### config.mk
export PLATFORM = ihp-sg13g2
export DESIGN_NAME = instr_encoder
export DESIGN_NICKNAME = d
export VERILOG_FILES = /design/src/rtl/instr_encoder.sv
export SDC_FILE = /design/constraint.sdc
export NUM_CORES = 1
export LEC_CHECK = 0
export BUFFER_PORTS_ARGS = -buffer_cell sg13g2_buf_1
export CORE_UTILIZATION = 40
export DETAILED_ROUTE_END_ITERATION = 10
export PLACE_DENSITY = 0.6
export SYNTH_ARGS = -nofsm -noshare
export SYNTH_HDL_FRONTEND = slang
export SYNTH_SLANG_ARGS = --single-unit
### constraint.sdc
create_clock -name clk -period 2.09 [get_ports clk]
set_input_delay 0.418 -clock clk [delete_from_list [all_inputs] [get_ports clk]]
set_output_delay 0.418 -clock clk [all_outputs]
set_load 0.1 [all_outputs]
### src/rtl/instr_encoder.sv
// instr_encoder
// Encodes R-type / load / store / branch-equal requests into 32-bit MIPS-style
// instruction words and buffers them in a small FIFO. Each word is presented
// with the byte address it should be written to in instruction memory.
//
// Ports
//   clk, reset                  clock, synchronous active-high reset
//   in_valid / in_ready         request handshake (in_ready = FIFO not full)
//   in_kind                     0=R, 1=load, 2=store, 3=beq, 4..7 illegal
//   in_rs/rt/rd/shamt/funct/imm instruction fields
//   out_valid / out_ready       head-word handshake (out_valid = FIFO not empty)
//   out_word, out_addr          head word and its byte address
//   addr_load, start_addr       reload the address counter
//   words_sent                  words popped since reset (wraps)
//   err, err_clr                sticky illegal-kind flag and its clear
//
// Build option: define ENC_CHECK_EN to drop illegal kinds (4..7) and raise err.
// Without it, in_kind[2] is ignored and err is constant 0.
module instr_encoder #(
    parameter int FIFO_DEPTH = 4
) (
    input  logic        clk,
    input  logic        reset,
    input  logic        in_valid,
    output logic        in_ready,
    input  logic [2:0]  in_kind,
    input  logic [4:0]  in_rs,
    input  logic [4:0]  in_rt,
    input  logic [4:0]  in_rd,
    input  logic [4:0]  in_shamt,
    input  logic [5:0]  in_funct,
    input  logic [15:0] in_imm,
    output logic        out_valid,
    input  logic        out_ready,
    output logic [31:0] out_word,
    output logic [31:0] out_addr,
    input  logic        addr_load,
    input  logic [31:0] start_addr,
    output logic [15:0] words_sent,
    output logic        err,
    input  logic        err_clr
);
    localparam int AW = $clog2(FIFO_DEPTH);
    localparam logic [AW:0] C_DEPTH = (AW+1)'(FIFO_DEPTH);
    localparam logic [AW:0] C_ZERO  = '0;
    localparam logic [AW:0] C_ONE   = (AW+1)'(1);

    logic [31:0]   r_mem [0:FIFO_DEPTH-1];
    logic [AW-1:0] r_rptr;
    logic [AW-1:0] r_wptr;
    logic [AW:0]   r_count;
    logic [31:0]   r_head;
    logic [31:0]   r_addr;
    logic [15:0]   r_sent;

    logic          w_full;
    logic          w_accept;
    logic          w_pop;
    logic          w_illegal;
    logic          w_push;
    logic [31:0]   w_word;
    logic [31:0]   w_head_next;
    logic [AW:0]   w_count_next;
    logic [AW-1:0] w_rptr_inc;

    assign w_full     = (r_count == C_DEPTH);
    assign in_ready   = ~w_full;
    assign out_valid  = (r_count != C_ZERO);
    assign w_accept   = in_valid & in_ready;
    assign w_pop      = out_valid & out_ready;
    assign w_push     = w_accept & ~w_illegal;
    assign w_rptr_inc = r_rptr + 1'b1;

    assign out_word   = r_head;
    assign out_addr   = r_addr;
    assign words_sent = r_sent;

    // Only the low two kind bits select the format; illegal kinds are either
    // filtered (checked build) or aliased onto 0..3.
    always_comb begin
        w_word = '0;
        case (in_kind[1:0])
            2'd0: w_word = {6'd0,  in_rs, in_rt, in_rd, in_shamt, in_funct};
            2'd1: w_word = {6'd35, in_rs, in_rt, in_imm};
            2'd2: w_word = {6'd43, in_rs, in_rt, in_imm};
            2'd3: w_word = {6'd4,  in_rs, in_rt, in_imm};
            default: w_word = '0;
        endcase
    end

    // out_word is a dedicated register holding the FIFO head so that it can
    // keep its last value when the FIFO drains and has no path from inputs.
    always_comb begin
        w_head_next = r_head;
        if (w_pop) begin
            if (r_count > C_ONE)
                w_head_next = r_mem[w_rptr_inc];
            else if (w_push)
                w_head_next = w_word;
        end else if ((r_count == C_ZERO) && w_push) begin
            w_head_next = w_word;
        end
    end

    always_comb begin
        w_count_next = r_count;
        case ({w_push, w_pop})
            2'b10:   w_count_next = r_count + C_ONE;
            2'b01:   w_count_next = r_count - C_ONE;
            default: w_count_next = r_count;
        endcase
    end

    always_ff @(posedge clk) begin
        if (!reset && w_push)
            r_mem[r_wptr] <= w_word;
    end

    always_ff @(posedge clk) begin
        if (reset) begin
            r_rptr  <= '0;
            r_wptr  <= '0;
            r_count <= '0;
            r_head  <= '0;
            r_addr  <= '0;
            r_sent  <= '0;
        end else begin
            if (w_push)
                r_wptr <= r_wptr + 1'b1;
            if (w_pop)
                r_rptr <= w_rptr_inc;
            r_count <= w_count_next;
            r_head  <= w_head_next;
            // A reload wins over the increment of a simultaneous pop.
            if (addr_load)
                r_addr <= start_addr;
            else if (w_pop)
                r_addr <= r_addr + 32'd4;
            if (w_pop)
                r_sent <= r_sent + 16'd1;
        end
    end

`ifdef ENC_CHECK_EN
    logic r_err;

    assign w_illegal = in_kind[2];
    assign err       = r_err;

    // Setting by a new illegal request wins over a same-cycle clear.
    always_ff @(posedge clk) begin
        if (reset)
            r_err <= 1'b0;
        else if (w_accept && w_illegal)
            r_err <= 1'b1;
        else if (err_clr)
            r_err <= 1'b0;
    end
`else
    logic w_unused;

    assign w_illegal = 1'b0;
    assign err       = 1'b0;
    assign w_unused  = &{1'b0, err_clr, in_kind[2]};
`endif

endmodule

### Yosys cells after proc, flatten, opt, wreduce, memory -nomap -nowiden

Memories as Yosys holds them, arrays and structs flattened.
Cells that the tools add are included.

* register bits after elaboration: 87
* bits in latches: 0
* RAM bits: 128
* bits in read-only memories: 0
* input bits: 83
* output and inout bits: 83
* word-level logic and storage cells: 44
* memories kept: 1

Memories
* r_mem: words 4, bits a word 32, read ports 1, clocked after memory_dff 0, write ports 1, RTL line 48 `logic [31:0] r_mem [0:FIFO_DEPTH-1];`

* add/sub/neg operators: 6
* $mul: 0
* divide/modulo/power cells: 0
* $lt $le $gt $ge: 1
* equality and inequality tests: 7
* shift operators: 0
* multiplexer cells: 10
* bitwise logic cells: 3
* reduce and logical (&&, ||, !) cells: 10

Operator list (number)
* $mux W32: 6
* $pmux W32 S4: 1
* $add A32 B3 Y32 const B: 1
* $add A16 B1 Y16 const B: 1
* $eq A2 B2 Y1 const B: 3
* $pmux W3 S2: 1
* $reduce_bool A2 Y1: 3
* $add A2 B1 Y2 const B: 2
* $eq A2 B1 Y1 const B: 2
* $add A3 B1 Y3 const B: 1
* $eq A3 B3 Y1 const B: 1
* $gt A3 B1 Y1 const B: 1
* $logic_not A3 Y1: 1
* $ne A3 B2 Y1 const B: 1
* $reduce_bool A3 Y1: 1
* $sub A3 B1 Y3 const B: 1
* $and A1 B1 Y1: 2
* $logic_and A1 B1 Y1: 2
* $logic_not A2 Y1: 1
* $mux W1: 2
* $reduce_and A2 Y1: 1
* $logic_not A1 Y1: 1
* $not A1 Y1: 1

### Logic depth before layout (Yosys ltp)

Gate-level depths: netlist of the first run.

* depth after elaboration: 6
* depth in mapped cells: 10
* depth with buffers taken out: 6

### Worst setup path before layout of the first run

OpenSTA, ideal clock, no wires.

* path kind: register -> register
* start: reg r_addr[4] (netlist: out_addr[4])
* end: reg r_addr[24] (netlist: out_addr[24])
* setup time: 0.122 ns
* arrival time: 1.396 ns
* data required time: 1.968 ns
* setup slack: 0.572 ns
* cell stages (with the launch flop): 7
* path buffers: 1
* period minus slack after synthesis: 1.518 ns
* cells stage by stage: dfrbpq_1 buf_8 nand4_1 nor4_2 nand4_1 xor2_1 a21oi_2

* cells in the longest elaborated chain, start to end: 3

RTL lines
* start, declared: RTL line 53 `logic [31:0] r_addr;`
* start signal, assigned: RTL line 136 `r_addr <= start_addr;`
* start signal, assigned: RTL line 138 `r_addr <= r_addr + 32'd4;`
* $add A32 B3 Y32: RTL line 138
* $mux W32: RTL line 137 `else if (w_pop)`
* $mux W32: RTL line 135 `if (addr_load)`

Every way passes these cells. The select of a mux whose other input is x is not followed.
A chain may end at the register's enable or synchronous reset.

### Worst setup path in the final report of the first run

* start: reg r_count[1]
* end: out in_ready

* cells in the longest elaborated chain, start to end: 2

RTL lines
* start, declared: RTL line 51 `logic [AW:0] r_count;`
* start signal, assigned: RTL line 132 `r_count <= w_count_next;`
* $eq A3 B3 Y1: RTL line 66 `assign w_full = (r_count == C_DEPTH);`
* $not A1 Y1: RTL line 67 `assign in_ready = ~w_full;`
* end, declared: RTL line 25 `output logic in_ready,`

Every way passes these cells.

==> PnR_summary.wiki, run 1 <==
{| class="wikitable"
! Metric !! Value
|-
| Outcome || finished with violations
|-
| Failing checks || fanout limit
|-
| Area of the die || between 60000 and 70000 sq um
|-
| Clock Path Buffers || 3
|-
| Hold WC Path Type || input pin to register
|-
| Register area share after synthesis || 0.536
|-
| Final count of negative-setup-slack endpoints || 0
|-
| Root buffer cell || buf_8
|-
| Final critical path time including I/O delays and setup || roughly 1.6 ns
|-
| Number of port buffers || 161
|-
| Area taken by multi-input logic gates || between 7000 and 8000 sq um
|-
| Max-fanout violation count || 1
|-
| Area fraction of the dominant cell type after synthesis || 0.536
|-
| Kind of launch point of the worst setup path || register
|-
| Setup slack, reg-to-reg || ~0.54 ns
|-
| Worst reg2reg endpoint || r_mem[0][5]
|-
| Slew @ Worst Pin || 0.615 ns
|-
| Number of nets still failing antenna checks after routing || 0
|-
| Hold Crit Depth || 3
|-
| Slew headroom || 0.755
|-
| Final Core Density || 0.493
|-
| Number of slew-limit violations in the final report || 0
|-
| Hold worst-path end || out_addr[30]
|-
| Post-CTS Setup Repair Bufs || 0
|-
| Warnings from Yosys || 1
|-
| Worst Reg-to-Reg Cells || 7
|-
| Slowest Stage Delay on Critical Path || just over 0.3 ns
|-
| Commonest cells post-synth || dfrbpq_1, nor2_1, a21oi_1, mux2_1, nand2_1
|-
| Antenna fix cells || 0
|-
| Max-cap check violation count || 0
|-
| Net count reported at finish || 1467
|-
| First drt pass iteration count || 4
|-
| Ratio of cells with drive above 1 in the final layout || 0.0532
|-
| Final clock period utilization by the worst path || 0.760
|-
| Ordered cell list for the critical path || nor2_1 -> nand2_1 -> buf_1
|-
| H-tree levels || 5
|-
| Post-synth top area cell || dfrbpq_1
|-
| Arrival @ worst endpoint || approximately 1.2 ns
|-
| Startpoint of the tightest hold check path || start_addr[30]
|-
| Flip-flop and latch area || 9800 sq um
|-
| Worst flop-to-flop path startpoint || r_count[1]
|-
| CP Class || register to output pin
|-
| Number of global-route vias before repair || around 8100
|-
| Critical path endpoint category || output pin
|-
| Critical Path Slowest Stage Cell || buf_1
|-
| Buffers and inverters on the worst path || 1
|-
| DRC violation count after routing || 0
|-
| Number of top-level pins || approximately 170
|-
| Static leakage || 1540 nW
|-
| Starting Density || 0.405
|-
| Number of synthesized register bits || 200
|-
| Die Y-Extent || about 250 um
|-
| Number of vias after detailed routing || around 7500
|-
| Final Hold Vio Count || 0
|-
| Unrepaired setup endpoints after global routing || false
|-
| Tap Count || 0
|-
| Initial antenna violation count || 0
|-
| Worst Path Max Fanout || 8
|-
| Count of routing violations after the opening detailed-route iteration || 240
|-
| Area grow syn2layout || 21.9%
|-
| Clock latency of the later-clocked register in the worst-skew pair || approximately 0.37 ns
|-
| Overflow left after global routing || 0
|-
| X dimension of the die || about 250 um
|-
| Leading post-synthesis cells by cell area || dfrbpq_1, mux2_1, mux4_1
|-
| Data required, critical path || around 1.7 ns
|-
| Clock input transition at the sequential cells of the worst setup and hold paths || around 0.030 ns
|-
| Site Rows || 56
|-
| Synth Flop Type || dfrbpq_1
|-
| Number of distinct library cells after synthesis || 33
|-
| Aggregate global-route resource usage || 0.0761
|-
| Gp weighted congestion || 0.509
|-
| Total routed wirelength || about 35000 um
|-
| Area inside the core boundary || between 40000 and 50000 sq um
|-
| Placed wire-length estimate || around 27000 um
|-
| Total of hold buffers inserted after clock tree synthesis || 0
|-
| Gate family responsible for the most delay along the worst path || buffers and inverters
|-
| Number of instances resized during post-cts repair || 0
|-
| Detail-routed net length per standard cell || 25.3 um
|-
| Number of inserted filler cells in the final layout || 2610
|-
| TritonCTS clock tree || done
|-
| Per-cell via count in the routed design || ~5.4
|-
| Syn_area_per_cell || between 15 and 20 sq um
|-
| Number of CTS-inserted buffers || 49
|-
| Maximum VDD drop || between 0.009 and 0.01 V
|-
| Power per unit of standard cell area || 541 nW/um^2
|-
| Total power draw || around 12 mW
|-
| Highest clock rate || approximately 630 MHz
|-
| Clock skew || 0.00516 ns
|-
| Clock Sink Count || 200
|-
| Post-synthesis cell count || between 900 and 1000
|-
| Dominant cell by count in the synthesized netlist || dfrbpq_1
|-
| First-pass GRT wire length || about 55000 um
|-
| Syn Std Cell Area || around 18000 sq um
|-
| Pin count of the biggest net entering global routing || 17
|-
| Setup TNS after final layout || 0 ns
|}
[per-stage QoR]
| stage | setup slack (ns) | instance area [sq um] | hold WS [ns] | cells |
|---|---|---|---|---|
| finish | 0.501 | 22300 | 0.224 | 1390 |
| global route | 0.353 | 22300 | 0.195 | 1390 |
| CTS | 0.450 | 22300 | 0.191 | 1390 |
| detailed placement | 0.298 | 20700 | 0.277 | 1333 |
| global placement | 0.323 | 20700 | 0.272 | 1333 |
| floorplan | 0.572 | 19700 | 0.262 | 1167 |
[how the worst max path moves through the flow]
| stage | cells after the start | from | slack (ns) | end |
|---|---|---|---|---|
| 2_1_floorplan | 6 | out_addr[4] | 0.57 | out_addr[24] |
| 3_3_place_gp | 7 | reset | 0.32 | r_mem[3][20] |
| 3_5_place_dp | 8 | reset | 0.30 | r_mem[3][10] |
| 4_1_cts | 3 | r_count[1] | 0.45 | in_ready |
| 5_1_grt | 7 | r_count[1] | 0.35 | r_mem[0][10] |
| 6_report | 3 | r_count[1] | 0.50 | in_ready |
[cell families after synthesis]
family | synth area share
and+or+nand+nor | 0.152
DFF | 0.536
AOI/OAI and AO/OA | 0.0795
buffers and inverters | 0.0612
muxes | 0.131
xor gates and xnor gates | 0.0389
other | 0.000795
[power breakdown]
group | internal (mW) | total, mW | switching [mW]
Clock | 2.28 | 3.45 | 1.17
Combinational | 0.782 | 2.08 | 1.30
Sequential | 6.20 | 6.50 | 0.292
Total | 9.27 | 12.0 | 2.76
[sequential cells by signal (all words and copies together), names as in the netlist]
register / flops
r_mem: 116
r_rptr: 2
r_wptr: 2
r_count: 3
words_sent: 16
out_addr: 32
out_word: 29
[worst reg2reg max path, stage by stage, from the launching register on]
cell	delay, ns
dfrbpq_1	0.27
nor2_1	0.11
a21o_1	0.21
nor4_2	0.34
buf_1	0.17
buf_1	0.19
nor2_1	0.08
a21oi_1	0.06
[placed cells by master, fill, tap and decap left out, types with 5 or more instances in the layout]
cell	netlist	routed
dfrbpq_1	200	200
mux2_1	71	71
o21ai_1	48	48
buf_8	7	33
xor2_1	22	22
a21oi_2	5	5
xnor2_1	27	27
nand2_1	63	63
nand4_1	16	16
inv_1	48	56
buf_16	0	16
a21oi_1	97	97
nor4_2	7	7
nor3_1	36	36
buf_1	42	239
buf_2	23	9
and2_1	6	6
tiehi	1	200
and3_1	5	5
nor2_1	152	152
nor4_1	8	8
nand3_1	22	22
mux4_1	29	29
and4_1	7	7
[layout make-up]
class,count,share of cell area
clock buffers,49,0.0676
clock inverters,8,0.00196
inverters,50,0.0126
tie cells,202,0.0659
repair buffers,249,0.0822
flip-flops and latches,200,0.440
multi-input cells,632,0.330
[layer usage]
| layer | wire, um | vias up | global-route usage |
|---|---|---|---|
| Metal1 | - | 4124 | - |
| Metal2 | 18900 | 3330 | 0.185 |
| Metal3 | 16000 | 52 | 0.125 |
| Metal4 | 285 | 0 | 0 |
| Metal5 | 0 | - | 0 |
No activity file was read; power rests on OpenSTA's default activity.
==> inputs of run 2 (changes only) <==
Clock period 2.09 ns to 1.6 ns, I/O delays scaled along.
==> PnR_summary.wiki, run 2 (synthesized netlist as in run 1, its figures left out) <==
{| class="wikitable"
! Metric !! Value
|-
| Aggregate global-route resource usage || 0.0763
|-
| H-tree levels || 5
|-
| Post-CTS Setup Repair Bufs || 0
|-
| Failing checks || fanout limit
|-
| Number of vias after detailed routing || approximately 7500
|-
| Switching power of the nets || between 3 and 4 mW
|-
| Area grow syn2layout || 23.5%
|-
| Pin count of the biggest net entering global routing || 17
|-
| Per-cell via count in the routed design || roughly 5.4
|-
| Switching fraction of total power || 0.230
|-
| Root buffer cell || buf_8
|-
| Fraction of power consumed by sequential logic || 0.538
|-
| Buffers and inverters on the worst path || 1
|-
| First-pass GRT wire length || between 50000 and 60000 um
|-
| Area inside the core boundary || roughly 45000 sq um
|-
| Internal cell power || between 10 and 15 mW
|-
| Gate family responsible for the most delay along the worst path || simple AND/OR/NAND/NOR gates
|-
| Number of CTS-inserted buffers || 49
|-
| Slew @ Worst Pin || 0.511 ns
|-
| DRC violation count after routing || 0
|-
| Initial antenna violation count || 0
|-
| Gp weighted congestion || between 0.5 and 0.6
|-
| Clock Sink Count || 200
|-
| Count of routing violations after the opening detailed-route iteration || slightly above 300
|-
| Arrival @ worst endpoint || between 1.5 and 2 ns
|-
| Clock skew || about 0.0069 ns
|-
| Setup TNS after final layout || 0 ns
|-
| Unrepaired setup endpoints after global routing || false
|-
| Net count reported at finish || around 1500
|-
| Site Rows || 56
|-
| TritonCTS clock tree || done
|-
| Clk network pwr share || 0.287
|-
| Final critical path time including I/O delays and setup || between 1 and 1.5 ns
|-
| First drt pass iteration count || 4
|-
| Static leakage || 1520 nW
|-
| Highest clock rate || between 600 and 700 MHz
|-
| Power per unit of standard cell area || 700 nW/um^2
|-
| Starting Density || 0.405
|-
| Most common cell after layout, fill and taps aside || buf_1
|-
| Kind of launch point of the worst setup path || register
|-
| Combinational Power Share || 0.175
|-
| Worst slack at placement || 0.0832 ns
|-
| Worst Slack Setup Final || 0.166 ns
|-
| Post-place instance area || between 20000 and 25000 sq um
|-
| Die Y-Extent || between 200 and 250 um
|-
| Maximum VDD drop || approximately 0.0090 V
|-
| Detail-routed net length per standard cell || around 25 um
|-
| Data required, critical path || around 1.9 ns
|-
| Slew headroom || 0.796
|-
| Area of the die || a little over 60000 sq um
|-
| Ratio of cells with drive above 1 in the final layout || 0.0702
|-
| Number of inserted filler cells in the final layout || approximately 2600
|-
| Overflow left after global routing || 0
|-
| Outcome || finished with violations
|-
| Number of global-route vias before repair || roughly 8000
|-
| Number of slew-limit violations in the final report || 0
|-
| Number of top-level pins || about 170
|-
| Fin area || roughly 23000 sq um
|-
| Ordered cell list for the critical path || nor3_2 -> buf_1 -> nor4_2 -> nand4_1 -> xor2_1 -> a21oi_2
|-
| Max-cap check violation count || 0
|-
| Placed wire-length estimate || roughly 28000 um
|-
| X dimension of the die || ~250 um
|-
| CP Class || register to register
|-
| Final count of negative-setup-slack endpoints || 0
|-
| Final Hold Vio Count || 0
|-
| Final clock period utilization by the worst path || 0.896
|-
| Hold WC Path Type || input pin to register
|-
| Commonest non-fill, non-tap cells in the layout || buf_1, dfrbpq_1, tiehi, nor2_1, a21oi_1
|-
| Number of port buffers || about 160
|-
| Largest register by flop count || r_mem
|-
| Max-fanout violation count || 1
|-
| Total routed wirelength || around 35000 um
|-
| Antenna fix cells || 0
|-
| Flip-flop count of the largest register, all copies and words added || 116
|-
| Tap Count || 0
|-
| Setup slack, reg-to-reg || about 0.17 ns
|-
| Worst Path Max Fanout || 8
|-
| Critical path endpoint category || register
|-
| Critical Path Slowest Stage Cell || nor4_2
|-
| Clock input transition at the sequential cells of the worst setup and hold paths || ~0.03 ns
|-
| Clock Path Buffers || 3
|-
| Clock latency of the later-clocked register in the worst-skew pair || about 0.38 ns
|-
| Slowest Stage Delay on Critical Path || 0.33 ns
|-
| Number of nets still failing antenna checks after routing || 0
|}
-- run 2: final timing paths --
check | start | endpoint | cells past startpoint
hold / removal | start_addr[30] | out_addr[30] | 3
hold reg to reg | r_mem[3][28] | r_mem[3][28] | 2
setup / recovery | r_count[1] | out_addr[24] | 6
setup reg to reg | r_count[1] | out_addr[24] | 6
-- run 2: power groups by stage --
| stage | Sequential (mW) | Clock [mW] | Combinational, mW |
|---|---|---|---|
| floorplan | 9.08 | 0 | 1.61 |
| global placement | 8.55 | 0 | 2.73 |
| detailed placement | 8.57 | 0 | 2.77 |
| CTS | 8.51 | 4.60 | 2.78 |
| global route | 8.59 | 4.82 | 3.01 |
| finish | 8.50 | 4.53 | 2.76 |
-- run 2: routing by layer --
layer | GRT usage | vias up | wire (um)
Metal1 | - | 4164 | -
Metal5 | 0 | - | 0
Metal2 | 0.185 | 3343 | 19100
Metal3 | 0.126 | 39 | 16100
Metal4 | 0 | 0 | 145
-- run 2: through the flow --
stage | utilization | hold slack (ns) | total power, mW | cells
4_1_cts | 0.500 | 0.0998 | 15.9 | 1410
3_3_place_gp | 0.466 | 0.273 | 11.3 | 1353
3_5_place_dp | 0.466 | 0.280 | 11.3 | 1353
6_report | 0.500 | 0.122 | 15.8 | 1410
2_1_floorplan | - | 0.262 | 10.7 | 1167
5_1_grt | 0.500 | 0.0972 | 16.4 | 1410
-- run 2: cell type report --
type,count,area [sq um],area share
repair buffers,269,2130,0.0943
multi-input cells,632,7340,0.325
clock buffers,49,1500,0.0667
inverters,50,279,0.0124
flip-flops and latches,200,9800,0.434
clock inverters,8,43.5,0.00193
tie cells,202,1470,0.0650
-- run 2: timing repair --
| item | CTS | global route |
|---|---|---|
| endpoints found under the setup margin | 0 | 5 |
| endpoints found under the hold margin | 0 | 0 |
| hold buffers | 0 | 0 |
| resized for setup | 0 | 1 |
-- run 2: worst reg2reg max path, delay by kind of cell (launching register included) --
| kind | cells | stage delay [ns] |
|---|---|---|
| flops | 1 | 0.27 |
| xor+xnor | 1 | 0.14 |
| simple gates | 3 | 0.62 |
| compound gates | 1 | 0.08 |
| buf+inv | 1 | 0.20 |
